File: src/rtl/hazard_ctrl_pipe.sv
// Control pipeline ID->EX->MEM->WB with hazard stall, branch flush and operand forwarding; 1/2/3-cycle latency D->E/M/W.
// Build with HAZARD_FWD_EN for EX forwarding (stall on load-use only); without it, stall on any RAW against EX or MEM.
module hazard_ctrl_pipe #(
    parameter int ZERO_REG = 31
) (
    input  logic       clk,
    input  logic       reset,
    input  logic       ALUSrc_D,
    input  logic       MemtoReg_D,
    input  logic       RegWrite_D,
    input  logic       MemRead_D,
    input  logic       MemWrite_D,
    input  logic       Branch_D,
    input  logic [1:0] ALUOp_D,
    input  logic [4:0] rs1_D,
    input  logic [4:0] rs2_D,
    input  logic [4:0] rd_D,
    input  logic       PCSrc_M,
    output logic       ALUSrc_E,
    output logic [1:0] ALUOp_E,
    output logic       MemRead_M,
    output logic       MemWrite_M,
    output logic       Branch_M,
    output logic       RegWrite_W,
    output logic       MemtoReg_W,
    output logic [4:0] rd_W,
    output logic       stall,
    output logic       flush_D,
    output logic [1:0] ForwardA,
    output logic [1:0] ForwardB
);
    localparam logic [4:0] ZR = 5'(ZERO_REG);

    logic       MemtoReg_E, RegWrite_E, MemRead_E, MemWrite_E, Branch_E;
    logic [4:0] rd_E;
    logic       MemtoReg_M, RegWrite_M;
    logic [4:0] rd_M;

    logic hazard;
    logic dep_e;
    logic kill_e;
    logic kill_m;

    assign dep_e   = (rd_E != ZR) && ((rd_E == rs1_D) || (rd_E == rs2_D));
    // A taken branch squashes the stalled instruction anyway, so it wins over stall.
    assign stall   = hazard & ~PCSrc_M;
    assign flush_D = PCSrc_M;
    assign kill_e  = !reset || PCSrc_M || hazard;
    assign kill_m  = !reset || PCSrc_M;

`ifdef HAZARD_FWD_EN
    logic [4:0] rs1_E, rs2_E;

    assign hazard = MemRead_E & dep_e;

    assign ForwardA = (RegWrite_M && (rd_M != ZR) && (rd_M == rs1_E)) ? 2'b10 :
                      (RegWrite_W && (rd_W != ZR) && (rd_W == rs1_E)) ? 2'b01 : 2'b00;
    assign ForwardB = (RegWrite_M && (rd_M != ZR) && (rd_M == rs2_E)) ? 2'b10 :
                      (RegWrite_W && (rd_W != ZR) && (rd_W == rs2_E)) ? 2'b01 : 2'b00;

    // Source fields are only consumed by the forwarding compare.
    always_ff @(posedge clk) begin
        if (kill_e) begin
            rs1_E <= 5'd0;
            rs2_E <= 5'd0;
        end else begin
            rs1_E <= rs1_D;
            rs2_E <= rs2_D;
        end
    end
`else
    logic dep_m;

    assign dep_m  = (rd_M != ZR) && ((rd_M == rs1_D) || (rd_M == rs2_D));
    assign hazard = (RegWrite_E & dep_e) | (RegWrite_M & dep_m);

    assign ForwardA = 2'b00;
    assign ForwardB = 2'b00;
`endif

    // ID/EX: bubble on reset, flush or hazard
    always_ff @(posedge clk) begin
        if (kill_e) begin
            ALUSrc_E   <= 1'b0;
            ALUOp_E    <= 2'b00;
            MemtoReg_E <= 1'b0;
            RegWrite_E <= 1'b0;
            MemRead_E  <= 1'b0;
            MemWrite_E <= 1'b0;
            Branch_E   <= 1'b0;
            rd_E       <= 5'd0;
        end else begin
            ALUSrc_E   <= ALUSrc_D;
            ALUOp_E    <= ALUOp_D;
            MemtoReg_E <= MemtoReg_D;
            RegWrite_E <= RegWrite_D;
            MemRead_E  <= MemRead_D;
            MemWrite_E <= MemWrite_D;
            Branch_E   <= Branch_D;
            rd_E       <= rd_D;
        end
    end

    // EX/MEM: a stall still lets the older instruction move on
    always_ff @(posedge clk) begin
        if (kill_m) begin
            MemtoReg_M <= 1'b0;
            RegWrite_M <= 1'b0;
            MemRead_M  <= 1'b0;
            MemWrite_M <= 1'b0;
            Branch_M   <= 1'b0;
            rd_M       <= 5'd0;
        end else begin
            MemtoReg_M <= MemtoReg_E;
            RegWrite_M <= RegWrite_E;
            MemRead_M  <= MemRead_E;
            MemWrite_M <= MemWrite_E;
            Branch_M   <= Branch_E;
            rd_M       <= rd_E;
        end
    end

    // MEM/WB: the branch itself sits in MEM and must still retire
    always_ff @(posedge clk) begin
        if (!reset) begin
            RegWrite_W <= 1'b0;
            MemtoReg_W <= 1'b0;
            rd_W       <= 5'd0;
        end else begin
            RegWrite_W <= RegWrite_M;
            MemtoReg_W <= MemtoReg_M;
            rd_W       <= rd_M;
        end
    end
endmodule

File: config.mk
export PLATFORM = asap7
export DESIGN_NAME = hazard_ctrl_pipe
export DESIGN_NICKNAME = d
export VERILOG_FILES = /design/src/rtl/hazard_ctrl_pipe.sv
export SDC_FILE = /design/constraint.sdc
export NUM_CORES = 1
export LEC_CHECK = 0
export BUFFER_PORTS_ARGS = -buffer_cell BUFx3_ASAP7_75t_R
export CORE_MARGIN = 1
export CORE_UTILIZATION = 30
export CORNER = BC
export DETAILED_ROUTE_END_ITERATION = 6
export SLEW_MARGIN = 25
export SYNTH_ARGS = -nofsm -noshare
export SYNTH_HDL_FRONTEND = slang
export SYNTH_SLANG_ARGS = --single-unit
File: constraint.sdc
# times in ps, capacitances in fF
create_clock -name clk -period 215 [get_ports clk]
set_input_delay 21.5 -clock clk [delete_from_list [all_inputs] [get_ports clk]]
set_output_delay 21.5 -clock clk [all_outputs]
set_load 2 [all_outputs]
After elaboration in Yosys (flattened, before gate mapping)
Cells that the tools add are included.

Input bits: 26. Output and inout port bits: 19. Register bits after elaboration: 30.

Reductions and logical operators: 7. Bitwise operators: 5. Equal/unequal tests: 6.

Operators by type and width (count): 5-bit equality test (4); 5-bit inequality test (second input constant) (2); 1-bit logical OR (4); 1-bit AND (3); 1-bit logical AND (2); 1-bit logical NOT (1); 1-bit inverter (1); 1-bit OR (1).

Longest topological paths before layout
Gate-level depths: netlist of the first run.

Depth after elaboration: 6. Depth in mapped cells: 5. Mapped depth without buffers: 4.

Worst setup path after synthesis of the first run
No wires, ideal clock.

Path type: register to output. Start: register rd_E[2]. End: output port stall. Setup slack: 39.0 ps. Data required time: 193.5 ps. Buffers on the path: 1. Stages on the path, launching flop included: 6. Arrival: 154.5 ps. Cells stage by stage: DFFHQNx1 -> XNOR2x2 -> OR5x1 -> AO21x2 -> BUFx6f -> AOI21x1.

Longest elaborated chain between the ends: 6.

RTL lines: from (decl) (line 35) `logic [4:0] rd_E;`; from (signal assigned) (line 100) `rd_E <= rd_D;`; 5-bit equality test (line 44) `assign dep_e = (rd_E != ZR) && ((rd_E == rs1_D) || (rd_E == rs2_D));`; 1-bit logical OR (line 44); 1-bit logical AND (*) (line 44); 1-bit AND (*) (line 75) `assign hazard = (RegWrite_E & dep_e) | (RegWrite_M & dep_m);`; 1-bit OR (*) (line 75); 1-bit AND (*) (line 46) `assign stall = hazard & ~PCSrc_M;`; to (decl) (line 27) `output logic stall,`.

Every way passes the cells marked *; elsewhere a longest branch is shown, timed or not.

Final worst setup path of the first run
Start: register rd_E[4]. End: output port stall.

Same word-level chain as after synthesis.

==> flow_metrics.py, run 1 <==
metrics = {
    "outcome": {
        "run_status": "complete, no violations",
    },
    "run": {
        "maxCapViolCount": 0,
    },
    "floorplan": {
        "initial_core_util": 0.3112,
        "die_x_um": 9.781,
        "die_height_um": 9.781,
        "core_area_um2": 58.38,
        "num_rows": 28,
        "ioPinCount": 45,
        "dieArea_um2": 95.67,
    },
    "detailed_routing": {
        "ant_nets": 0,
        "num_vias": 1126,
        "drtIter0Drc": 23,
        "routed_wl_um": 315,
        "dr.pass1.iters": 3,
        "wl_per_cell_um": 1.302,
        "via_per_inst": 4.653,
        "drc_errors": 0,
    },
    "cells_and_area": {
        "seqCellArea_um2": 8.777,
        "postLayoutCellArea_um2": 24.86,
        "final_cell_mix": "BUFx3, DFFHQNx1, INVx1, BUFx2, XNOR2x2",
        "multiInputGateArea_um2": 7.640,
        "nNetsFinal": 211,
        "layout-drive-gt1-share": 0.5806,
        "mostFrequentLayoutCell": "BUFx3",
        "n_fill_cell": 312,
        "area_growth_pct": 36.84,
        "n_antenna_cell": 0,
    },
    "clock_tree": {
        "cts_tree": "done",
        "clk_pin_slew_ps": 21,
        "clk_latency_ps": 36,
        "cts_sinks": 30,
        "clockBufferDepth": 2,
        "cts.htree.levels": 2,
        "root_buffer": "BUFx2",
        "cts-buffers-inserted": 5,
    },
    "power": {
        "p_switching_uw": 96.06,
        "leakage_nw": 16.09,
        "power.share.clock": 0.327,
        "power_frac_comb": 0.146,
        "design_power_total_uw": 415.4,
        "power.density_mw_per_mm2": 16710,
        "intPower_uw": 319.3,
        "seq_power_share": 0.527,
        "p_sw_frac": 0.2313,
        "ir_worst_vdd_mv": 2.477,
    },
    "setup_path": {
        "critPathRequiredTime_ps": 194,
        "reg2reg_setup_slack_ps": 35,
        "worst_setup_path_start_kind": "register",
        "crit_type": "reg2out",
        "critPathMaxFanout": 4,
        "cp.arrival_ps": 190,
        "end_kind": "primary output",
    },
    "global_routing": {
        "grtUsagem4": 0.03310,
        "grt_usage": 0.04334,
        "grt_max_degree": 14,
        "grt_overflow": 0,
        "grt_first_pass_wirelength_um": 519,
        "m2_usage": 0.08663,
        "gr-usage-m3": 0.06922,
        "grt_pass1_vias": 1204,
        "top_usage_layer": "M2",
    },
    "place": {
        "numPortBuffers": 40,
        "dpl.hpwl_um": 245.7,
        "dpl_worst_slack_ps": 41.17,
        "routabilityCongestion": 0.5035,
        "placed_cell_area_um2": 22.83,
    },
    "sta": {
        "finalClockSkew_ps": 2.679,
        "slew_headroom": 0.7702,
        "finalSetupTns_ps": 0,
        "slew_violations": 0,
        "fin_worst_hold_slack_ps": 3.469,
        "tightest_slew_ps": 73.54,
        "finalCriticalPeriod_ps": 211.2,
        "finalCritPeriodShare": 0.9825,
        "grt_setup_unrepaired": "yes",
        "setup_viol": 0,
        "hold_violations": 0,
        "worst_slack_ps": 3.768,
        "fmax_ghz": 4.734,
    },
    "logic_synthesis": {
        "netlist_area_um2": 18.17,
        "avgSynthCellArea_um2": 0.1453,
        "synth-seq-cells": 30,
        "yosys_warnings": 1,
        "ys_types": 16,
        "ys_seq_area_frac": 0.4815,
        "netlist_instances": 125,
    },
    "min_path": {
        "hold_class": "in2reg",
    },
}
## layout make-up
class / count / share of cell area
clock buffers: 8 / 0.02874
inverters: 22 / 0.03871
multi-input cells: 63 / 0.3073
flip-flops and latches: 30 / 0.3531
well taps: 56 / 0.06569
tie cells: 4 / 0.007038
repair buffers: 59 / 0.1994
## cell families after synthesis
group	Yosys count	share of synthesized area
simple gates	40	0.2231
compound gates	3	0.01766
xor+xnor	20	0.1798
flops	30	0.4815
other cells	1	0.002408
buf+inv	31	0.09551
## state kept, by name, summed over array words and instances (netlist names), 2 cells and up
| signal | flops |
|---|---|
| rd_W | 5 |
| rd_M | 5 |
| rd_E | 5 |
| ALUOp_E | 2 |
## critical path: stages (launching register included)
cell	delay, ps
DFFHQNx1	50
XNOR2x2	28
OR5x1	32
AO21x2	20
AOI21x1	9
BUFx3	14
## cells in the mapped netlist
cell	count	area share
AND2x2	8	0.039
BUFx4f	1	0.0064
NOR2x1	9	0.043
INVx1	22	0.053
XNOR2x2	16	0.14
DFFHQNx1	30	0.48
BUFx2	7	0.028
AND4x2	13	0.083
BUFx6f	1	0.0080
AND3x1	1	0.0048
NAND2x1	3	0.014
AO21x2	2	0.011
AOI21x1	1	0.0064
XNOR2x1	4	0.039
TIELOx1	1	0.0024
OR5x1	6	0.039
## metal layers
metal  share of wire  vias to the layer above  wire (µm)
M1                 -                      500          -
M2              0.39                      537        124
M3              0.42                       63        131
M4              0.11                       26         35
M5             0.073                        0         23
M6                 0                        0          0
M7                 0                        -          0
## through the flow
stage	cells	util
6_report	242	0.4258
5_1_grt	242	0.4258
4_1_cts	241	0.4241
3_5_place_dp	217	0.3911
3_3_place_gp	217	0.3911
2_1_floorplan	128	-
## worst paths after layout
path                             from               endpoint  cells after the start
hold reg to reg   Branch_E$_SDFF_PP0_    Branch_M$_SDFF_PP0_                      1
setup reg to reg   rd_M[1]$_SDFF_PP0_     rd_E[0]$_SDFF_PP0_                      6
hold / removal             ALUOp_D[0]  ALUOp_E[0]$_SDFF_PP0_                      3
setup / recovery   rd_E[4]$_SDFF_PP0_                  stall                      5
## power groups by stage
stage	sequential, mW	combinational [mW]	clock (mW)
after floorplan	0.227	0.0346	0
after global placement	0.227	0.0537	0
after detailed placement	0.227	0.0537	0
after CTS	0.219	0.0607	0.139
after global routing	0.219	0.0630	0.145
final	0.219	0.0608	0.136
## what timing repair did
item	4_1_cts	5_1_grt
resized for setup	1	1
hold endpoints to repair	14	0
pin swaps	0	5
setup buffers	2	1
setup endpoints to repair	1	1
hold buffers	14	0
Power figures use the tool's default switching activity.
==> run 2: changes to the inputs <==
--- a/constraint.sdc
+++ b/constraint.sdc
@@ -4,2 +4,2 @@
 set_output_delay 21.5 -clock clk [all_outputs]
-set_load 2 [all_outputs]
+set_load 1 [all_outputs]
==> flow_metrics.py, run 2 (synthesized netlist as in run 1, its figures left out) <==
metrics = {
    "setup_path": {
        "reg2reg_setup_slack_ps": 36,
        "r2r_start": "rd_E[2]$_SDFF_PP0_",
        "worst_setup_path_start_kind": "register",
        "crit_type": "reg2out",
        "critPathMaxFanout": 4,
        "path_cells": "XNOR2x2 > OR5x1 > AO21x2 > AOI21x1 > BUFx3",
        "cp.arrival_ps": 189,
        "crit_family": "flip-flops",
        "slowest_delay_ps": 50,
        "timing.rr.end": "MemWrite_E$_SDFF_PP0_",
        "end_kind": "primary output",
        "reg2reg_depth": 6,
        "crit_buf_inv": 1,
        "critPathRequiredTime_ps": 194,
        "slowest_stage": "DFFHQNx1",
    },
    "cells_and_area": {
        "mostFrequentLayoutCell": "BUFx3",
        "fin_util": 0.4268,
        "layout-drive-gt1-share": 0.5753,
        "postLayoutCellArea_um2": 24.92,
        "n_antenna_cell": 0,
        "final_cell_mix": "BUFx3, DFFHQNx1, INVx1, BUFx2, XNOR2x2",
        "n_fill_cell": 296,
        "reg.largest.list": "rd_E x5, rd_M x5, rd_W x5",
        "nNetsFinal": 211,
        "final_cells": 242,
        "area_growth_pct": 37.16,
    },
    "sta": {
        "finalSetupTns_ps": 0,
        "finalClockSkew_ps": 2.910,
        "tightest_slew_ps": 72.90,
        "slew_violations": 0,
        "fmax_ghz": 4.757,
        "finalCritPeriodShare": 0.9778,
        "slew_headroom": 0.7722,
        "finalCriticalPeriod_ps": 210.2,
        "fin_worst_hold_slack_ps": 3.808,
        "worst_slack_ps": 4.766,
        "hold_violations": 0,
        "setup_viol": 0,
        "grt_setup_unrepaired": "yes",
    },
    "clock_tree": {
        "root_buffer": "BUFx2",
        "clk_latency_ps": 36,
        "clockBufferDepth": 2,
        "cts_sinks": 30,
        "clk_pin_slew_ps": 21,
        "cts_tree": "done",
        "cts.htree.levels": 2,
        "cts-buffers-inserted": 5,
    },
    "run": {
        "maxCapViolCount": 0,
    },
    "floorplan": {
        "dieArea_um2": 95.67,
        "ioPinCount": 45,
        "die_x_um": 9.781,
        "core_area_um2": 58.38,
        "die_height_um": 9.781,
        "num_rows": 28,
        "initial_core_util": 0.3112,
    },
    "global_routing": {
        "grt_first_pass_wirelength_um": 513,
        "grt_pass1_vias": 1170,
        "gr-usage-m3": 0.07019,
        "top_usage_layer": "M2",
        "grt_usage": 0.04288,
        "grtUsagem4": 0.03393,
        "grt_overflow": 0,
        "m2_usage": 0.08570,
        "grt_max_degree": 14,
    },
    "detailed_routing": {
        "drc_errors": 0,
        "dr.pass1.iters": 2,
        "ant_nets": 0,
        "wl_per_cell_um": 1.277,
        "routed_wl_um": 309,
        "drtIter0Drc": 15,
        "via_per_inst": 4.665,
        "num_vias": 1129,
    },
    "power": {
        "design_power_total_uw": 427.3,
        "power.density_mw_per_mm2": 17150,
        "leakage_nw": 16.14,
        "ir_worst_vdd_mv": 3.339,
    },
    "place": {
        "dpl.hpwl_um": 243.2,
        "routabilityCongestion": 0.4979,
        "dpl_worst_slack_ps": 40.69,
        "place_inst": 217,
        "numPortBuffers": 40,
        "placed_cell_area_um2": 22.83,
    },
    "min_path": {
        "hold_class": "in2reg",
        "worstHoldStart": "ALUSrc_D",
        "min_to": "ALUSrc_E$_SDFF_PP0_",
        "hold_path_depth": 3,
    },
    "outcome": {
        "run_status": "complete, no violations",
    },
}
-- run 2: cell types whose count changed in the layout (fill, tap and decap cells not counted) --
cell      previous run  this run
DFFHQNx1            28        29
DFFHQNx2             2         1
BUFx2               19        20
BUFx12               0         1
BUFx4f               3         1
-- run 2: worst max-delay path by stage --
stage | to | cells after the start | startpoint | slack, ps
after CTS | stall | 5 | rd_M[0]$_SDFF_PP0_ | 0.7
after global routing | stall | 5 | rd_M[1]$_SDFF_PP0_ | -2
after floorplan | stall | 5 | rd_E[2]$_SDFF_PP0_ | 42
after global placement | rd_E[4]$_SDFF_PP0_ | 5 | rd_E[2]$_SDFF_PP0_ | 40
after detailed placement | MemWrite_E$_SDFF_PP0_ | 5 | rd_E[2]$_SDFF_PP0_ | 41
final | stall | 5 | rd_E[4]$_SDFF_PP0_ | 5
-- run 2: worst reg2reg max path: cells and delay by family, from the launching register on --
kind / cells / stage delay, ps
DFF: 1 / 46
buffers and inverters: 2 / 40
and+or+nand+nor: 3 / 71
AOI/OAI and AO/OA: 1 / 15
-- run 2: routing by layer --
layer	wire (µm)	share of wire	up-vias
M2	122	0.39	545
M5	20	0.065	0
M1	-	-	500
M4	39	0.13	23
M3	126	0.41	61
M7	0	0	-
M6	0	0	0
-- run 2: area by class of cell --
type,instances,area [µm²],share of cell area
tie,4,0.1750,0.007022
clock buffer,8,0.7873,0.03160
sequential,30,8.763,0.3517
tap,56,1.633,0.06554
multi-input combinational,63,7.640,0.3066
inverter,22,0.9623,0.03862
timing repair buffer,59,4.957,0.1989
-- run 2: report_power, final --
part	switching [mW]	leakage (nW)	total (mW)	internal (mW)
clock network	0.0696	0.576	0.149	0.0794
registers	0.00411	4.96	0.219	0.215
logic	0.0194	10.6	0.0593	0.0399
-- run 2: timing repair --
action / in CTS / in global routing
endpoints found under the setup margin: 1 / 1
resized for setup: 0 / 1
setup buffers: 2 / 1
hold buffers: 14 / 0
pin swaps: 0 / 2
hold endpoints to repair: 14 / 0
==> run 3: changes to the inputs <==
- REMOVE_ABC_BUFFERS: default -> 1
==> flow_metrics.py, run 3 (synthesized netlist as in run 1, its figures left out) <==
metrics = {
    "clock_tree": {
        "cts.htree.levels": 2,
        "clockBufferDepth": 2,
        "cts_sinks": 30,
        "clk_pin_slew_ps": 22,
        "clk_latency_ps": 36,
        "cts-buffers-inserted": 5,
        "root_buffer": "BUFx2",
        "cts_tree": "done",
    },
    "setup_path": {
        "r2r_start": "rd_M[0]$_SDFF_PP0_",
        "crit_family": "flip-flops",
        "critPathRequiredTime_ps": 194,
        "timing.rr.end": "RegWrite_E$_SDFF_PP0_",
        "reg2reg_depth": 6,
        "crit_type": "reg2out",
        "slowest_stage": "DFFHQNx2",
        "slowest_delay_ps": 50,
        "reg2reg_setup_slack_ps": 33,
        "critPathMaxFanout": 4,
        "end_kind": "primary output",
        "crit_buf_inv": 1,
        "path_cells": "XNOR2x2 > OR5x1 > AO21x2 > AOI21x1 > BUFx3",
        "worst_setup_path_start_kind": "register",
        "cp.arrival_ps": 192,
    },
    "global_routing": {
        "grt_usage": 0.04296,
        "grt_first_pass_wirelength_um": 511,
        "grt_max_degree": 14,
        "grt_pass1_vias": 1173,
        "grt_overflow": 0,
    },
    "floorplan": {
        "core_area_um2": 58.38,
        "num_rows": 28,
        "die_x_um": 9.781,
        "initial_core_util": 0.3112,
        "ioPinCount": 45,
        "die_height_um": 9.781,
        "dieArea_um2": 95.67,
    },
    "cells_and_area": {
        "final_cells": 243,
        "mostFrequentLayoutCell": "BUFx3",
        "seqCellArea_um2": 8.763,
        "final_cell_mix": "BUFx3, DFFHQNx1, INVx1, BUFx2, XNOR2x2",
        "area_growth_pct": 38.28,
        "reg.largest.list": "rd_E x5, rd_M x5, rd_W x5",
        "n_antenna_cell": 0,
        "n_fill_cell": 292,
        "nNetsFinal": 212,
        "layout-drive-gt1-share": 0.5775,
        "multiInputGateArea_um2": 7.640,
    },
    "detailed_routing": {
        "drtIter0Drc": 12,
        "via_per_inst": 4.700,
        "num_vias": 1142,
        "wl_per_cell_um": 1.296,
        "wl_m4_um": 34,
        "routed_wl_um": 315,
        "drc_errors": 0,
        "dr.pass1.iters": 2,
        "wl_m3_um": 129,
        "drt-m2-wl_um": 131,
        "ant_nets": 0,
    },
    "sta": {
        "finalClockSkew_ps": 2.423,
        "finalCritPeriodShare": 0.9924,
        "slew_violations": 0,
        "setup_viol": 0,
        "hold_violations": 0,
        "slew_headroom": 0.7594,
        "finalCriticalPeriod_ps": 213.4,
        "fin_worst_hold_slack_ps": 3.895,
        "grt_setup_unrepaired": "yes",
        "fmax_ghz": 4.687,
        "tightest_slew_ps": 76.98,
    },
    "place": {
        "numPortBuffers": 40,
        "dpl.hpwl_um": 247.8,
        "routabilityCongestion": 0.5220,
        "place_inst": 216,
    },
    "min_path": {
        "worstHoldStart": "Branch_D",
        "hold_path_depth": 3,
        "min_to": "Branch_E$_SDFF_PP0_",
        "hold_class": "in2reg",
    },
    "power": {
        "ir_worst_vdd_mv": 4.469,
        "leakage_nw": 16.43,
        "power.density_mw_per_mm2": 17870,
    },
    "outcome": {
        "run_status": "complete, no violations",
    },
    "run": {
        "maxCapViolCount": 0,
    },
}
## run 3: worst max path at each step
stage	cells after the start	slack, ps	startpoint	to
final	5	2	rd_E[2]$_SDFF_PP0_	stall
after global routing	5	-3	rd_E[2]$_SDFF_PP0_	stall
after CTS	5	0.2	rd_E[2]$_SDFF_PP0_	stall
after detailed placement	5	32	rd_M[0]$_SDFF_PP0_	stall
after global placement	5	33	rd_M[0]$_SDFF_PP0_	stall
after floorplan	4	48	rd_E[2]$_SDFF_PP0_	stall
## run 3: through the flow
stage | TNS (ps) | power [mW] | worst slack [ps] | instance area [µm²] | util
2_1_floorplan | 0 | 0.2563 | 48.29 | 17.53 | -
3_3_place_gp | 0 | 0.2799 | 32.63 | 22.74 | 0.3896
3_5_place_dp | 0 | 0.2798 | 31.64 | 22.74 | 0.3896
4_1_cts | 0 | 0.4511 | 0.1628 | 25.03 | 0.4288
5_1_grt | -3.299 | 0.4601 | -3.299 | 25.12 | 0.4303
6_report | 0 | 0.4488 | 1.643 | 25.12 | 0.4303
## run 3: worst register-to-register path: stages (launching register included)
cell and delay, ps:
DFFHQNx1 48, BUFx3 19, OR5x1 32, NAND2x1 9
AO21x2 16, BUFx3 22, AND4x2 29
## run 3: per-layer routing
metal  GRT usage  share of wire  vias to the layer above
M6             0              0                        0
M1             -              -                      502
M7             0              0                        -
M2       0.08908           0.42                      551
M3       0.07276           0.41                       67
M4       0.02933           0.11                       22
M5       0.02227          0.063                        0
## run 3: where the power goes
part / switching, mW / internal (mW)
clock network: 0.0739 / 0.0961
registers: 0.00421 / 0.215
logic: 0.0198 / 0.0400
total: 0.0979 / 0.351
## run 3: cell type report
| cell class | count | share of cell area |
|---|---|---|
| sequential | 30 | 0.3488 |
| clock inverter | 1 | 0.002902 |
| clock buffer | 7 | 0.03308 |
| tap | 56 | 0.06500 |
| multi-input combinational | 63 | 0.3041 |
| inverter | 22 | 0.03831 |
| timing repair buffer | 60 | 0.2008 |
| tie | 4 | 0.006965 |
## run 3: what timing repair did
item,4_1_cts,5_1_grt
pin swaps,1,4
endpoints found under the hold margin,14,0
endpoints found under the setup margin,1,1
hold buffers,14,0
setup buffers,4,1
gates resized for setup,1,0
